==> config.mk <==
export PLATFORM = ihp-sg13g2
export DESIGN_NAME = mem_arbiter
export DESIGN_NICKNAME = d
export VERILOG_FILES = /design/src/rtl/mem_arbiter.sv
export SDC_FILE = /design/constraint.sdc
export NUM_CORES = 1
export LEC_CHECK = 0
export BUFFER_PORTS_ARGS = -buffer_cell sg13g2_buf_1
export CORE_MARGIN = 25
export CORE_UTILIZATION = 25
export DETAILED_ROUTE_END_ITERATION = 12
export MAX_ROUTING_LAYER = Metal4
export PLACE_DENSITY = 0.65
export SYNTH_ARGS = -nofsm -noshare
export SYNTH_HDL_FRONTEND = slang
export SYNTH_SLANG_ARGS = --single-unit
==> constraint.sdc <==
create_clock -name clk -period 1.06 [get_ports clk]
set_input_delay 0.106 -clock clk [delete_from_list [all_inputs] [get_ports clk]]
set_output_delay 0.106 -clock clk [all_outputs]
set_load 0.1 [all_outputs]
==> src/rtl/mem_arbiter.sv <==
// -----------------------------------------------------------------------------
// mem_arbiter
//
// Purpose:
//   This block lets two requesters share the single-ported 64K x 8 CPU memory:
//   the 6502 core (port C) and a DMA/peripheral engine (port D). At most one
//   access is granted per cycle, and the granted port drives the memory's
//   mw/addr/data_in. Read data comes back to the winning requester one cycle
//   after its grant, which matches the memory's registered read.
//
//   The CPU has fixed priority. An anti-starvation counter counts the
//   consecutive cycles in which DMA asked and was denied. Once that count
//   reaches MAX_WAIT, DMA wins the next contested cycle.
//
// Parameters:
//   MAX_WAIT : denied DMA request cycles before DMA is forced through (1..15)
//   WAIT_W   : width of the wait counter; 2**WAIT_W must exceed MAX_WAIT
//
// Ports:
//   clk, reset_n                     : system clock, async active-low reset
//   cpu_req/mw/addr/wdata            : CPU request (held until cpu_gnt)
//   cpu_gnt                          : combinational grant, this cycle
//   cpu_rdata, cpu_rvalid            : read return, cycle after a READ grant
//   dma_*                            : same set for the DMA port
//   mem_mw, mem_addr, mem_wdata      : drive to the memory
//   mem_rdata                        : registered data_out from the memory
// -----------------------------------------------------------------------------

package mem_arbiter_pkg;
  typedef enum logic {
    MW_READ  = 1'b0,
    MW_WRITE = 1'b1
  } mw_t;

  typedef logic [15:0] addr_t;
  typedef logic [7:0]  data_t;
endpackage

module mem_arbiter
  import mem_arbiter_pkg::*;
#(
  parameter int MAX_WAIT = 4,
  parameter int WAIT_W   = 4
) (
  input  logic  clk,
  input  logic  reset_n,

  input  logic  cpu_req,
  input  mw_t   cpu_mw,
  input  addr_t cpu_addr,
  input  data_t cpu_wdata,
  output logic  cpu_gnt,
  output data_t cpu_rdata,
  output logic  cpu_rvalid,

  input  logic  dma_req,
  input  mw_t   dma_mw,
  input  addr_t dma_addr,
  input  data_t dma_wdata,
  output logic  dma_gnt,
  output data_t dma_rdata,
  output logic  dma_rvalid,

  output mw_t   mem_mw,
  output addr_t mem_addr,
  output data_t mem_wdata,
  input  data_t mem_rdata
);

  // Records which port, if any, owns the read data arriving next cycle.
  typedef enum logic [1:0] {
    OWN_NONE = 2'd0,
    OWN_CPU  = 2'd1,
    OWN_DMA  = 2'd2
  } owner_t;

  localparam logic [WAIT_W-1:0] WAIT_LIMIT = WAIT_W'(MAX_WAIT);

  owner_t            rd_owner_reg;
  owner_t            rd_owner_next;
  logic [WAIT_W-1:0] wait_cnt_reg;
  logic [WAIT_W-1:0] wait_cnt_next;
  logic              cpu_rvalid_reg;
  logic              dma_rvalid_reg;

  logic              starve;
  logic              cpu_win;
  logic              dma_win;

  // ---------------------------------------------------------------------------
  // Arbitration
  // ---------------------------------------------------------------------------
  // The starve flag overrides CPU priority only when both ports are
  // requesting. A lone requester always wins. Gating the grants with reset_n
  // keeps the memory from being written while reset is asserted, even if a
  // requester is still holding its request.
  assign starve  = (wait_cnt_reg >= WAIT_LIMIT);

  assign cpu_win = reset_n & cpu_req & ~(dma_req & starve);
  assign dma_win = reset_n & dma_req & (~cpu_req | starve);

  assign cpu_gnt = cpu_win;
  assign dma_gnt = dma_win;

  // ---------------------------------------------------------------------------
  // Memory drive
  // ---------------------------------------------------------------------------
  // When nothing is granted, the memory sees a harmless READ of address 0,
  // so a write can never happen without a grant.
  always_comb begin
    mem_mw    = MW_READ;
    mem_addr  = '0;
    mem_wdata = '0;
    if (cpu_win) begin
      mem_mw    = cpu_mw;
      mem_addr  = cpu_addr;
      mem_wdata = cpu_wdata;
    end else if (dma_win) begin
      mem_mw    = dma_mw;
      mem_addr  = dma_addr;
      mem_wdata = dma_wdata;
    end
  end

  // ---------------------------------------------------------------------------
  // Next-state logic
  // ---------------------------------------------------------------------------
  always_comb begin
    rd_owner_next = OWN_NONE;
    if (cpu_win && (cpu_mw == MW_READ)) begin
      rd_owner_next = OWN_CPU;
    end else if (dma_win && (dma_mw == MW_READ)) begin
      rd_owner_next = OWN_DMA;
    end
  end

  // The counter tracks consecutive denied DMA cycles. A grant, or DMA
  // dropping its request, ends the streak. Holding at the limit keeps the
  // starve flag asserted until DMA actually gets through.
  always_comb begin
    wait_cnt_next = wait_cnt_reg;
    if (!dma_req || dma_win) begin
      wait_cnt_next = '0;
    end else if (!starve) begin
      wait_cnt_next = wait_cnt_reg + WAIT_W'(1);
    end
  end

  // ---------------------------------------------------------------------------
  // State and registered read-return flags
  // ---------------------------------------------------------------------------
  // The rvalid flags are registered next to the owner tag, so an asynchronous
  // reset clears a pending return immediately. It is not delivered after
  // reset releases.
  always_ff @(posedge clk or negedge reset_n) begin
    if (!reset_n) begin
      rd_owner_reg   <= OWN_NONE;
      wait_cnt_reg   <= '0;
      cpu_rvalid_reg <= 1'b0;
      dma_rvalid_reg <= 1'b0;
    end else begin
      rd_owner_reg   <= rd_owner_next;
      wait_cnt_reg   <= wait_cnt_next;
      cpu_rvalid_reg <= (rd_owner_next == OWN_CPU);
      dma_rvalid_reg <= (rd_owner_next == OWN_DMA);
    end
  end

  // ---------------------------------------------------------------------------
  // Read return
  // ---------------------------------------------------------------------------
  // The memory already registers its output, so the data passes straight
  // through to both ports. Consumers qualify it with their rvalid.
  assign cpu_rdata  = mem_rdata;
  assign dma_rdata  = mem_rdata;
  assign cpu_rvalid = cpu_rvalid_reg;
  assign dma_rvalid = dma_rvalid_reg;

endmodule
# Word-level counts from Yosys, hierarchy flattened
# Cells that the tools add are included.
# word_totals
mem_bits_ro	0
elab_cells	32
ramBits	0
input_bits	62
reg_bits	6
memories	0
latchBits	0
out_inout_bits	45
# op_classes
bitwise	10
mux	10
mul	0
n_reduce_logical	4
add_sub_neg	1
magnitude_cmp	1
n_shift	0
div	0
n_eq_ne	3
# ops
operator	count
2-to-1 mux 16 bit	2
2-to-1 mux 8 bit	2
2-to-1 mux 4 bit	2
bitwise AND 1 bit	5
adder 4 x 1 -> 4 bit, second input constant	1
greater-or-equal comparator 4 x 3 -> 1 bit, second input constant	1
2-to-1 mux 2 bit	2
NOT 1 bit	4
== test 2 x 1 -> 1 bit, second input constant	1
== test 2 bit, second input constant	1
logical AND 1 bit	2
2-to-1 mux 1 bit	2
inequality test 2 x 1 -> 1 bit, second input constant	1
zero test 1 bit	1
logical OR 1 bit	1
bitwise OR 1 bit	1

# Depth between registers and ports, before layout
# Gate-level depths: netlist of run 1.
# depth
ltp_word	7
ltp_mapped	5
depth_no_buf	3

# Worst setup path before layout of run 1
# Ideal clock, no wire load.
# synth_timing
path_kind	register to register
startpoint	register wait_cnt_reg[2]
endpoint	register dma_rvalid_reg, in the netlist dma_rvalid
synth_period_minus_slack_ps	1342
stages_incl_launch_ff	5
n_path_buf	1
setup_ps	124
required_time_ps	936
arrival_time_ps	1218
setup_slack_ps	-282
cell_sequence	dfrbpq_1 -> nor2_2 -> buf_4 -> a21oi_1 -> nor2b_1
# synth_via
elab_chain_cells	7
word_cells_on_any_way	11
classes_between	order compare (1); eq/ne (1); mux (2); bitwise (5); reduce/logical (2)
# synth_rtl
item	line_no	text
from (decl)	81	logic [WAIT_W-1:0] wait_cnt_reg;
from (signal assigned)	163	wait_cnt_reg <= wait_cnt_next;
greater-or-equal comparator 4 x 3 -> 1 bit	97	assign starve = (wait_cnt_reg >= WAIT_LIMIT);
bitwise OR 1 bit	100	assign dma_win = reset_n & dma_req & (~cpu_req | starve);
bitwise AND 1 bit	100	
named net dma_gnt	60	output logic dma_gnt,
logical AND 1 bit	132	end else if (dma_win && (dma_mw == MW_READ)) begin
2-to-1 mux 2 bit	132	
2-to-1 mux 2 bit	130	if (cpu_win && (cpu_mw == MW_READ)) begin
== test 2 bit	165	dma_rvalid_reg <= (rd_owner_next == OWN_DMA);
to (signal assigned)	165	
to (decl)	84	logic dma_rvalid_reg;
# The timed path passes the listed nets, and every way through them passes these cells.
# A chain may end at the register's enable or synchronous reset.

# Worst setup path in the final report of run 1
# layout_timing
startpoint	register wait_cnt_reg[2]
endpoint	output port mem_wdata[2]
# layout_via
elab_chain_cells	5
word_cells_on_any_way	8
classes_between	order compare (1); mux (2); bitwise (5)
# layout_rtl
item	line_no	text
greater-or-equal comparator 4 x 3 -> 1 bit (*)	97	
bitwise OR 1 bit / bitwise AND 1 bit (equally long branches)	100, 99	
bitwise AND 1 bit / NOT 1 bit (equally long branches)	100, 99	
2-to-1 mux 8 bit / bitwise AND 1 bit (equally long branches)	118, 99	
2-to-1 mux 8 bit (*)	114	if (cpu_win) begin
to (decl)	66	output data_t mem_wdata,
# Every way passes the cells marked *; elsewhere a longest branch is shown, timed or not.

==> flow_metrics.env, run 1 <==
export IMPL_grt_max_degree=9
export IMPL_path_clk_slew_ns=0.03
export IMPL_holdWs_ns=0.0721
export IMPL_wl_metal4_microns=48
export IMPL_start_util=0.259
export IMPL_wl_metal2_microns=3530
export IMPL_numCtsBuffers=3
export IMPL_drive_above_1_share=0.269
export IMPL_ir_worst_vdd_uv=2850
export IMPL_worstPathRequired_ns=0.95
export IMPL_place_congestion=0.705
export IMPL_p_total_mw=1.06
export IMPL_placed_cell_area_sq_um=2570
export IMPL_cts_max_level=1
export IMPL_p_leak_nw=247
export IMPL_antenna_left=0
export IMPL_finalHoldViolCount=0
export IMPL_firstDrtPassIters=4
export IMPL_path_max_fanout=8
export IMPL_path_cells="o21ai_1 > and3_2 > buf_8 > a21o_1 > buf_8"
export IMPL_dieHeight_microns=131
export IMPL_pwr_density_cell_nw_per_um2=364
export IMPL_diodes=0
export IMPL_ys_seq_elements=6
export IMPL_path_class="reg -> out"
export IMPL_clock_latency_ns=0.16
export IMPL_crit_path_max_incr_delay_ns=0.23
export IMPL_grt_pass1_wl_microns=9000
export IMPL_setup_violations=26
export IMPL_clock_sinks=6
export IMPL_ios=107
export IMPL_avgSynthCellArea_sq_um=12.1
export IMPL_post_route_drc_count=0
export IMPL_num_rows=21
export IMPL_port_buffers=82
export IMPL_antenna_found_initial=0
export IMPL_clk_root_buffer_cell="buf_4"
export IMPL_ys_types=22
export IMPL_fin_area_sq_um=2920
export IMPL_fin_skew_ns=0.00138
export IMPL_cp_data_arrival_time_ns=1.02
export IMPL_syn_nets=199
export IMPL_metal3_length_microns=2580
export IMPL_hold_class="in -> reg"
export IMPL_tap_cell_count=0
export IMPL_worst_slew_pin_slew_ns=0.425
export IMPL_grt_usage=0.0654
export IMPL_drv_fanout=0
export IMPL_reg2reg_slack_ns=0.24
export IMPL_layout_setup_ws_ns=-0.0680
export IMPL_overflow=0
export IMPL_utilization=0.457
export IMPL_min_period_ns=1.13
export IMPL_yosysSeqAreaShare=0.178
export IMPL_drt_iter0_drc=54
export IMPL_clk_path_buf_depth=2
export IMPL_place_ws_ns=-0.00770
export IMPL_period_share=1.06
export IMPL_coreArea_sq_um=6400
export IMPL_finalWirelength_microns=6160
export IMPL_crit_slowest_cell="and3_2"
export IMPL_dpl_hpwl_microns=5250
export IMPL_cp_common_cell="buf_8"
export IMPL_syn_inst=137
export IMPL_rsz0062_at_grt="true"
export IMPL_largest_register_ffs=4
export IMPL_drt_wirelength_per_cell_microns=27.1
export IMPL_place_inst=212
export IMPL_vias_per_cell=5.18
export IMPL_status="finished, violations left"
export IMPL_num_vias=1176
export IMPL_hold_buffers=0
export IMPL_end_kind="primary output"
export IMPL_netlist_area_sq_um=1650
export IMPL_relSlewSlack=0.831
export IMPL_fin_tns_setup_ns=-1.41
export IMPL_maxSlewViolCount=0
export IMPL_stdcell_count=227
export IMPL_start_kind="flop"
export IMPL_fin_nets=291
export IMPL_dieArea_sq_um=17300
export IMPL_fmax_ghz=0.887
export IMPL_max_cap_violations=0
export IMPL_die_w_microns=131
export IMPL_violations="setup timing"
export IMPL_yosys_warnings=1
export IMPL_synthToLayoutAreaGrowth_pct=76.6
export IMPL_grt_pass1_vias=1277
export IMPL_cts_tree="built"
export IMPL_ys_flop_type="dfrbpq_1"
cells by family after synthesis:
group           share of synthesized area
simple gates                        0.238
compound gates                      0.362
buf+inv                             0.223
flops                               0.178
area by class of cell:
cell class | count | area [sq um]
Timing Repair Buffer | 118 | 1550
Multi-Input combinational cell | 98 | 1020
Inverter | 2 | 10.9
Sequential cell | 6 | 298
Fill cell | 405 | 3480
Clock buffer | 3 | 43.5
Yosys cell counts (all sizes together) (2+ instances only):
cell type,number,area (sq um)
buf,31,357
a21oi,27,245
a21o,25,318
nand3,25,227
dfrbpq,6,294
nor2b,6,58.1
o21ai,4,36.3
inv,2,10.9
nand2,2,14.5
nand3b,2,25.4
nor2,2,18.1
where the power goes:
group	internal, mW	switching (mW)
registers	0.318	0.00394
logic	0.244	0.338
clock network	0.103	0.0567
worst paths after layout:
check / cells past startpoint / endpoint / start
min in group asynchronous: 2 / wait_cnt_reg[2] / reset_n
max in group asynchronous: 3 / wait_cnt_reg[3] / reset_n
worst min-delay path: 2 / dma_rvalid / dma_mw
worst max-delay path: 5 / mem_wdata[2] / wait_cnt_reg[2]
worst min register to register: 2 / wait_cnt_reg[0] / wait_cnt_reg[0]
worst max register to register: 4 / cpu_rvalid / wait_cnt_reg[2]
cell usage in the layout, fill, tap and decap left out, drive strengths merged:
cell	count
dfrbpq	6
a21o	25
nor2	2
and2	1
inv	2
buf	121
nor4	1
nand2b	1
and3	1
nand2	2
o21ai	4
nor3	1
a21oi	27
nor2b	6
nand3	25
nand3b	2
worst max-delay path: cells and delay by family (launching register included):
family / cells / cell delay [ns]
AOI/OAI and AO/OA: 2 / 0.21
buffers and inverters: 2 / 0.23
and+or+nand+nor: 1 / 0.23
DFF: 1 / 0.20
metal layers:
| metal | share of wire | up-vias | global-route usage |
|---|---|---|---|
| Metal4 | 0.0078 | 0 | 0.000793 |
| Metal5 | 0 | - | - |
| Metal1 | - | 654 | - |
| Metal2 | 0.57 | 508 | 0.119 |
| Metal3 | 0.42 | 14 | 0.0737 |
timing repair:
action                                  in CTS  in global routing
setup buffers                                7                  5
pin swaps                                   18                  6
gates resized for setup                     16                  6
endpoints found under the setup margin      26                 25
Note: power is estimated with default switching activity, not from simulation.
==> run 2: changes to the inputs <==
Settings changed: ABC_AREA from default to 1, PLACE_DENSITY 0.65 to 0.7.
==> run 2 against run 1 <==
  * The run still ends with setup timing unresolved
  * Worst hold slack better by 0.0053 ns
  * Final cell count decreased by 6.6%
  * Sequential share of layout area grew 1.7 points
  * Sequential power about the same
  * Setup slack worse by 0.045 ns
  * Clock skew barely moved
  * Power fell by 6.2%
  * Fmax down 3.9%
  * Via count fell by 23%
==> flow_metrics.env, run 2 <==
export IMPL_status="finished, violations left"
export IMPL_violations="setup timing"
export IMPL_antenna_left=0
export IMPL_clock_sinks=6
export IMPL_place_congestion=0.720
export IMPL_drv_fanout=0
export IMPL_grt_pass1_wl_microns=6950
export IMPL_grt_max_degree=9
export IMPL_clock_latency_ns=0.16
export IMPL_yosysSeqAreaShare=0.219
export IMPL_yosys_top_cells_area="dfrbpq_1, o21ai_1, inv_1, nand2_1, nand2_2"
export IMPL_cts_max_level=1
export IMPL_p_seq_frac=0.323
export IMPL_synthToLayoutAreaGrowth_pct=85.9
export IMPL_ys_flop_type="dfrbpq_1"
export IMPL_fin_nets=276
export IMPL_netlist_area_sq_um=1340
export IMPL_drive_above_1_share=0.278
export IMPL_p_sw_uw=374
export IMPL_final_cell_mix="buf_1, buf_8, inv_1"
export IMPL_synth_top_cell_area_share=0.219
export IMPL_avgSynthCellArea_sq_um=10.3
export IMPL_coreArea_sq_um=4930
export IMPL_synth_xor_area_frac=0.0108
export IMPL_largest_register_ffs=4
export IMPL_cp_endpoint="mem_addr[7]"
export IMPL_p_total_uw=998
export IMPL_layout_commonest_cell="buf_1"
export IMPL_tap_cell_count=0
export IMPL_maxSlewViolCount=0
export IMPL_syn_inst=130
export IMPL_layout_setup_ws_ns=-0.113
export IMPL_drt_iter0_drc=34
export IMPL_period_share=1.11
export IMPL_ys_seq_elements=6
export IMPL_hold_class="in -> reg"
export IMPL_fin_skew_ns=0.000927
export IMPL_port_buffers=82
export IMPL_end_kind="primary output"
export IMPL_firstDrtPassIters=4
export IMPL_ff_latch_area_sq_um=296
export IMPL_worstPathRequired_ns=0.95
export IMPL_yosys_warnings=1
export IMPL_min_period_ns=1.17
export IMPL_start_kind="flop"
export IMPL_num_rows=18
export IMPL_synthTopCellsByCount="inv_1, o21ai_1, nand2_1"
export IMPL_post_route_drc_count=0
export IMPL_reg2reg_to="wait_cnt_reg[0]"
export IMPL_worst_r2r_path_depth=8
export IMPL_p_leak_nw=182
export IMPL_numCtsBuffers=3
export IMPL_vias_per_cell=4.27
export IMPL_finalHoldViolCount=0
export IMPL_synth_simple_area_share=0.287
export IMPL_synthMuxAreaShare=0
export IMPL_clk_path_buf_depth=2
export IMPL_relSlewSlack=0.910
export IMPL_worst_slew_pin_slew_ns=0.227
export IMPL_holdWs_ns=0.0774
export IMPL_diodes=0
export IMPL_antenna_found_initial=0
export IMPL_dieHeight_microns=123
export IMPL_path_class="reg -> out"
export IMPL_combPwrFrac=0.526
export IMPL_max_cap_violations=0
export IMPL_die_w_microns=123
export IMPL_fin_tns_setup_ns=-2.37
export IMPL_dpl_hpwl_microns=4510
export IMPL_start_util=0.272
export IMPL_intPower_uw=624
export IMPL_p_sw_frac=0.374
export IMPL_rsz0062_at_grt="true"
export IMPL_worstHoldStart="cpu_mw"
export IMPL_ir_worst_vdd_uv=2550
export IMPL_fillCellCount=292
export IMPL_num_vias=906
export IMPL_drt_wirelength_per_cell_microns=23.4
export IMPL_cp_startpoint="wait_cnt_reg[2]"
export IMPL_dieArea_sq_um=15200
export IMPL_overflow=0
export IMPL_place_ws_ns=-0.0382
export IMPL_multiInputGateArea_sq_um=648
export IMPL_path_max_fanout=7
export IMPL_synth_most_common_cell="inv_1"
export IMPL_ys_types=15
export IMPL_cts_tree="built"
export IMPL_syn_nets=192
export IMPL_grt_usage=0.0589
export IMPL_synth_top_cell_by_area="dfrbpq_1"
export IMPL_finalWirelength_microns=4970
export IMPL_synth_compound_area_share=0.183
export IMPL_fmax_ghz=0.852
export IMPL_reg2reg_slack_ns=0.17
export IMPL_grt_pass1_vias=957
export IMPL_r2r_start="wait_cnt_reg[2]"
export IMPL_path_clk_slew_ns=0.03
export IMPL_synth_comb_area_leader="buffers and inverters"
export IMPL_ios=107
export IMPL_pwr_density_cell_nw_per_um2=400
export IMPL_stdcell_count=212
export IMPL_place_inst=202
export IMPL_setup_violations=25
export IMPL_cp_data_arrival_time_ns=1.07
export IMPL_min_path_cells=2
export IMPL_p_clk_frac=0.151
export IMPL_clk_root_buffer_cell="buf_4"
run 2: changes by cell type in the layout (fill, tap and decap cells not counted), sizes merged, moves of 21 or more:
cell,before,now
nand3,25,1
a21o,25,0
inv,2,31
o21ai,4,25
nand2,2,31
a21oi,27,2
run 2: final cells by class:
type | instances | area share
flip-flops and latches | 6 | 0.119
clock buffers | 3 | 0.0175
repair buffers | 100 | 0.533
multi-input cells | 72 | 0.260
inverters | 31 | 0.0706
run 2: repair_timing:
action / 4_1_cts / 5_1_grt
hold buffers: 0 / 0
setup endpoints to repair: 27 / 26
pin swaps: 6 / 6
resized for setup: 17 / 6
setup buffers: 5 / 2
endpoints found under the hold margin: 0 / 0
run 2: how the worst min path moves through the flow:
stage / slack [ns] / end
final: 0.08 / cpu_rvalid
after global routing: 0.09 / cpu_rvalid
after CTS: 0.07 / cpu_rvalid
after detailed placement: 0.21 / cpu_rdata[6]
after global placement: 0.21 / cpu_rdata[6]
after floorplan: 0.16 / cpu_rvalid
run 2: worst max-delay path, cell delays in order (launching register included):
cell and delay, ns:
dfrbpq_2 0.18, nor2_2 0.08, nor2_2 0.06, inv_2 0.03, nand2b_1 0.08, buf_8 0.10
buf_4 0.09, o21ai_1 0.14, buf_8 0.14
run 2: power groups by stage:
stage	clock network, mW	registers [mW]	logic (mW)
CTS	0.152	0.323	0.521
detailed placement	0	0.325	0.495
global placement	0	0.325	0.491
finish	0.150	0.323	0.525
floorplan	0	0.333	0.406
global route	0.161	0.324	0.550
run 2: through the flow:
stage | cell area (sq um) | utilization
after detailed placement | 2230 | 0.453
after floorplan | 1340 | -
after global routing | 2490 | 0.506
after CTS | 2440 | 0.494
after global placement | 2230 | 0.453
final | 2490 | 0.506
run 2: cells by family after synthesis:
logic type / count (synthesis)
DFF: 6
and+or+nand+nor: 44
buffers and inverters: 52
AOI/OAI and AO/OA: 27
xor gates and xnor gates: 1
run 2: per-layer routing:
layer	up-vias	GRT usage	routed length [microns]
Metal5	-	-	0
Metal4	0	0.000891	11
Metal3	4	0.0743	2510
Metal2	362	0.0971	2450
Metal1	540	-	-
==> run 3: changes to the inputs <==
Clock period 1.06 ns to 1.5 ns, I/O delays scaled along.
==> run 3 against run 2 <==
  * The run now ends clean
  * Final cell count shrank 4.2%
  * Critical path depth is the same
  * Setup slack gained 0.31 ns
  * Power shrank 34%
  * Non-clock buffer count shrank 9
==> flow_metrics.env, run 3 (synthesized netlist as in run 2, its figures left out) <==
export IMPL_port_buffers=82
export IMPL_ios=107
export IMPL_path_max_fanout=8
export IMPL_grt_max_degree=9
export IMPL_cts_max_level=1
export IMPL_fin_nets=267
export IMPL_synthToLayoutAreaGrowth_pct=60.9
export IMPL_status="finished, final reports clean"
export IMPL_wl_metal4_microns=6
export IMPL_fin_area_sq_um=2160
export IMPL_setup_violations=0
export IMPL_place_congestion=0.727
export IMPL_min_path_cells=2
export IMPL_drv_fanout=0
export IMPL_fmax_ghz=0.765
export IMPL_postCtsSetupRepairBufs=0
export IMPL_ir_worst_vdd_uv=1880
export IMPL_start_util=0.272
export IMPL_stdcell_count=203
export IMPL_placed_cell_area_sq_um=2110
export IMPL_antenna_found_initial=0
export IMPL_clock_latency_ns=0.16
export IMPL_firstDrtPassIters=2
export IMPL_path_clk_slew_ns=0.03
export IMPL_hold_class="in -> reg"
export IMPL_clk_root_buffer_cell="buf_4"
export IMPL_finalWirelength_microns=4860
export IMPL_start_kind="flop"
export IMPL_place_inst=200
export IMPL_wl_metal2_microns=2590
export IMPL_fin_tns_setup_ns=0
export IMPL_vias_per_cell=4.32
export IMPL_largest_register_ffs=4
export IMPL_p_leak_nw=187
export IMPL_min_period_ns=1.31
export IMPL_drt_wirelength_per_cell_microns=23.9
export IMPL_period_share=0.872
export IMPL_grt_usage=0.0598
export IMPL_num_vias=877
export IMPL_metal3_length_microns=2260
export IMPL_relSlewSlack=0.831
export IMPL_path_class="reg -> out"
export IMPL_drive_above_1_share=0.222
export IMPL_cts_tree="built"
export IMPL_tap_cell_count=0
export IMPL_final_cell_mix="buf_1, inv_1, o21ai_1"
export IMPL_fin_skew_ns=0.00104
export IMPL_die_w_microns=123
export IMPL_max_cap_violations=0
export IMPL_pwr_density_cell_nw_per_um2=306
export IMPL_clock_sinks=6
export IMPL_grt_pass1_wl_microns=7090
export IMPL_rsz0062_at_grt="false"
export IMPL_dpl_hpwl_microns=4530
export IMPL_layout_commonest_cell="buf_1"
export IMPL_dieHeight_microns=123
export IMPL_grt_pass1_vias=967
export IMPL_coreArea_sq_um=4930
export IMPL_finalHoldViolCount=0
export IMPL_post_route_drc_count=0
export IMPL_cp_data_arrival_time_ns=1.16
export IMPL_drt_iter0_drc=35
export IMPL_num_rows=18
export IMPL_numCtsBuffers=3
export IMPL_dieArea_sq_um=15200
export IMPL_worst_r2r_path_depth=6
export IMPL_diodes=0
export IMPL_antenna_left=0
export IMPL_worstPathRequired_ns=1.35
export IMPL_worst_slew_pin_slew_ns=0.423
export IMPL_post_cts_resize_count=0
export IMPL_clk_path_buf_depth=2
export IMPL_end_kind="primary output"
export IMPL_overflow=0
export IMPL_hold_buffers=0
export IMPL_maxSlewViolCount=0
## run 3: changes by cell type in the layout (fill, tap and decap cells not counted), sizes merged
cell  delta
buf      -9
## run 3: stage by stage
step           hold slack, ns  setup slack, ns  utilization  power [mW]
2_1_floorplan           0.206           0.0448            -       0.522
3_3_place_gp            0.275            0.361        0.429       0.558
3_5_place_dp            0.277            0.311        0.429       0.560
4_1_cts                 0.135            0.163        0.437       0.667
5_1_grt                 0.137           0.0350        0.437       0.690
6_report                0.136            0.193        0.437       0.661
## run 3: path summary, 6_finish.rpt
path                                  from               to  slack [ns]
max                        wait_cnt_reg[2]     mem_addr[11]        0.19
min                                 dma_mw       dma_rvalid        0.14
max reg2reg                wait_cnt_reg[2]  wait_cnt_reg[0]        0.71
min reg2reg                wait_cnt_reg[3]  wait_cnt_reg[3]        0.29
max in group asynchronous          reset_n  wait_cnt_reg[1]        1.07
min in group asynchronous          reset_n  wait_cnt_reg[0]        0.41
## run 3: final cells by class
cell class	instances	area (sq um)
inverter	31	169
clock buffer	3	43.5
multi-input combinational	72	644
fill	335	2770
timing repair buffer	91	1010
sequential	6	294
## run 3: metal layers
metal / global-route usage / share of wire / vias to the layer above
Metal3: 0.0707 / 0.47 / 5
Metal2: 0.105 / 0.53 / 349
Metal4: 0.000891 / 0.0012 / 0
Metal1: - / - / 523
Metal5: - / 0 / -
## run 3: where the power goes
part	internal, mW	total [mW]	switching (mW)
logic	0.108	0.328	0.220
clock network	0.0726	0.106	0.0332
registers	0.225	0.227	0.00282
total	0.405	0.661	0.256
## run 3: worst max-delay path: stages, from the launching register on
cell and delay (ns):
dfrbpq_1 0.19, nor2_2 0.05, nand2_2 0.04, nand2_2 0.05, nor2_2 0.10, buf_1 0.23, nand2_2 0.08, o21ai_1 0.06
buf_4 0.20
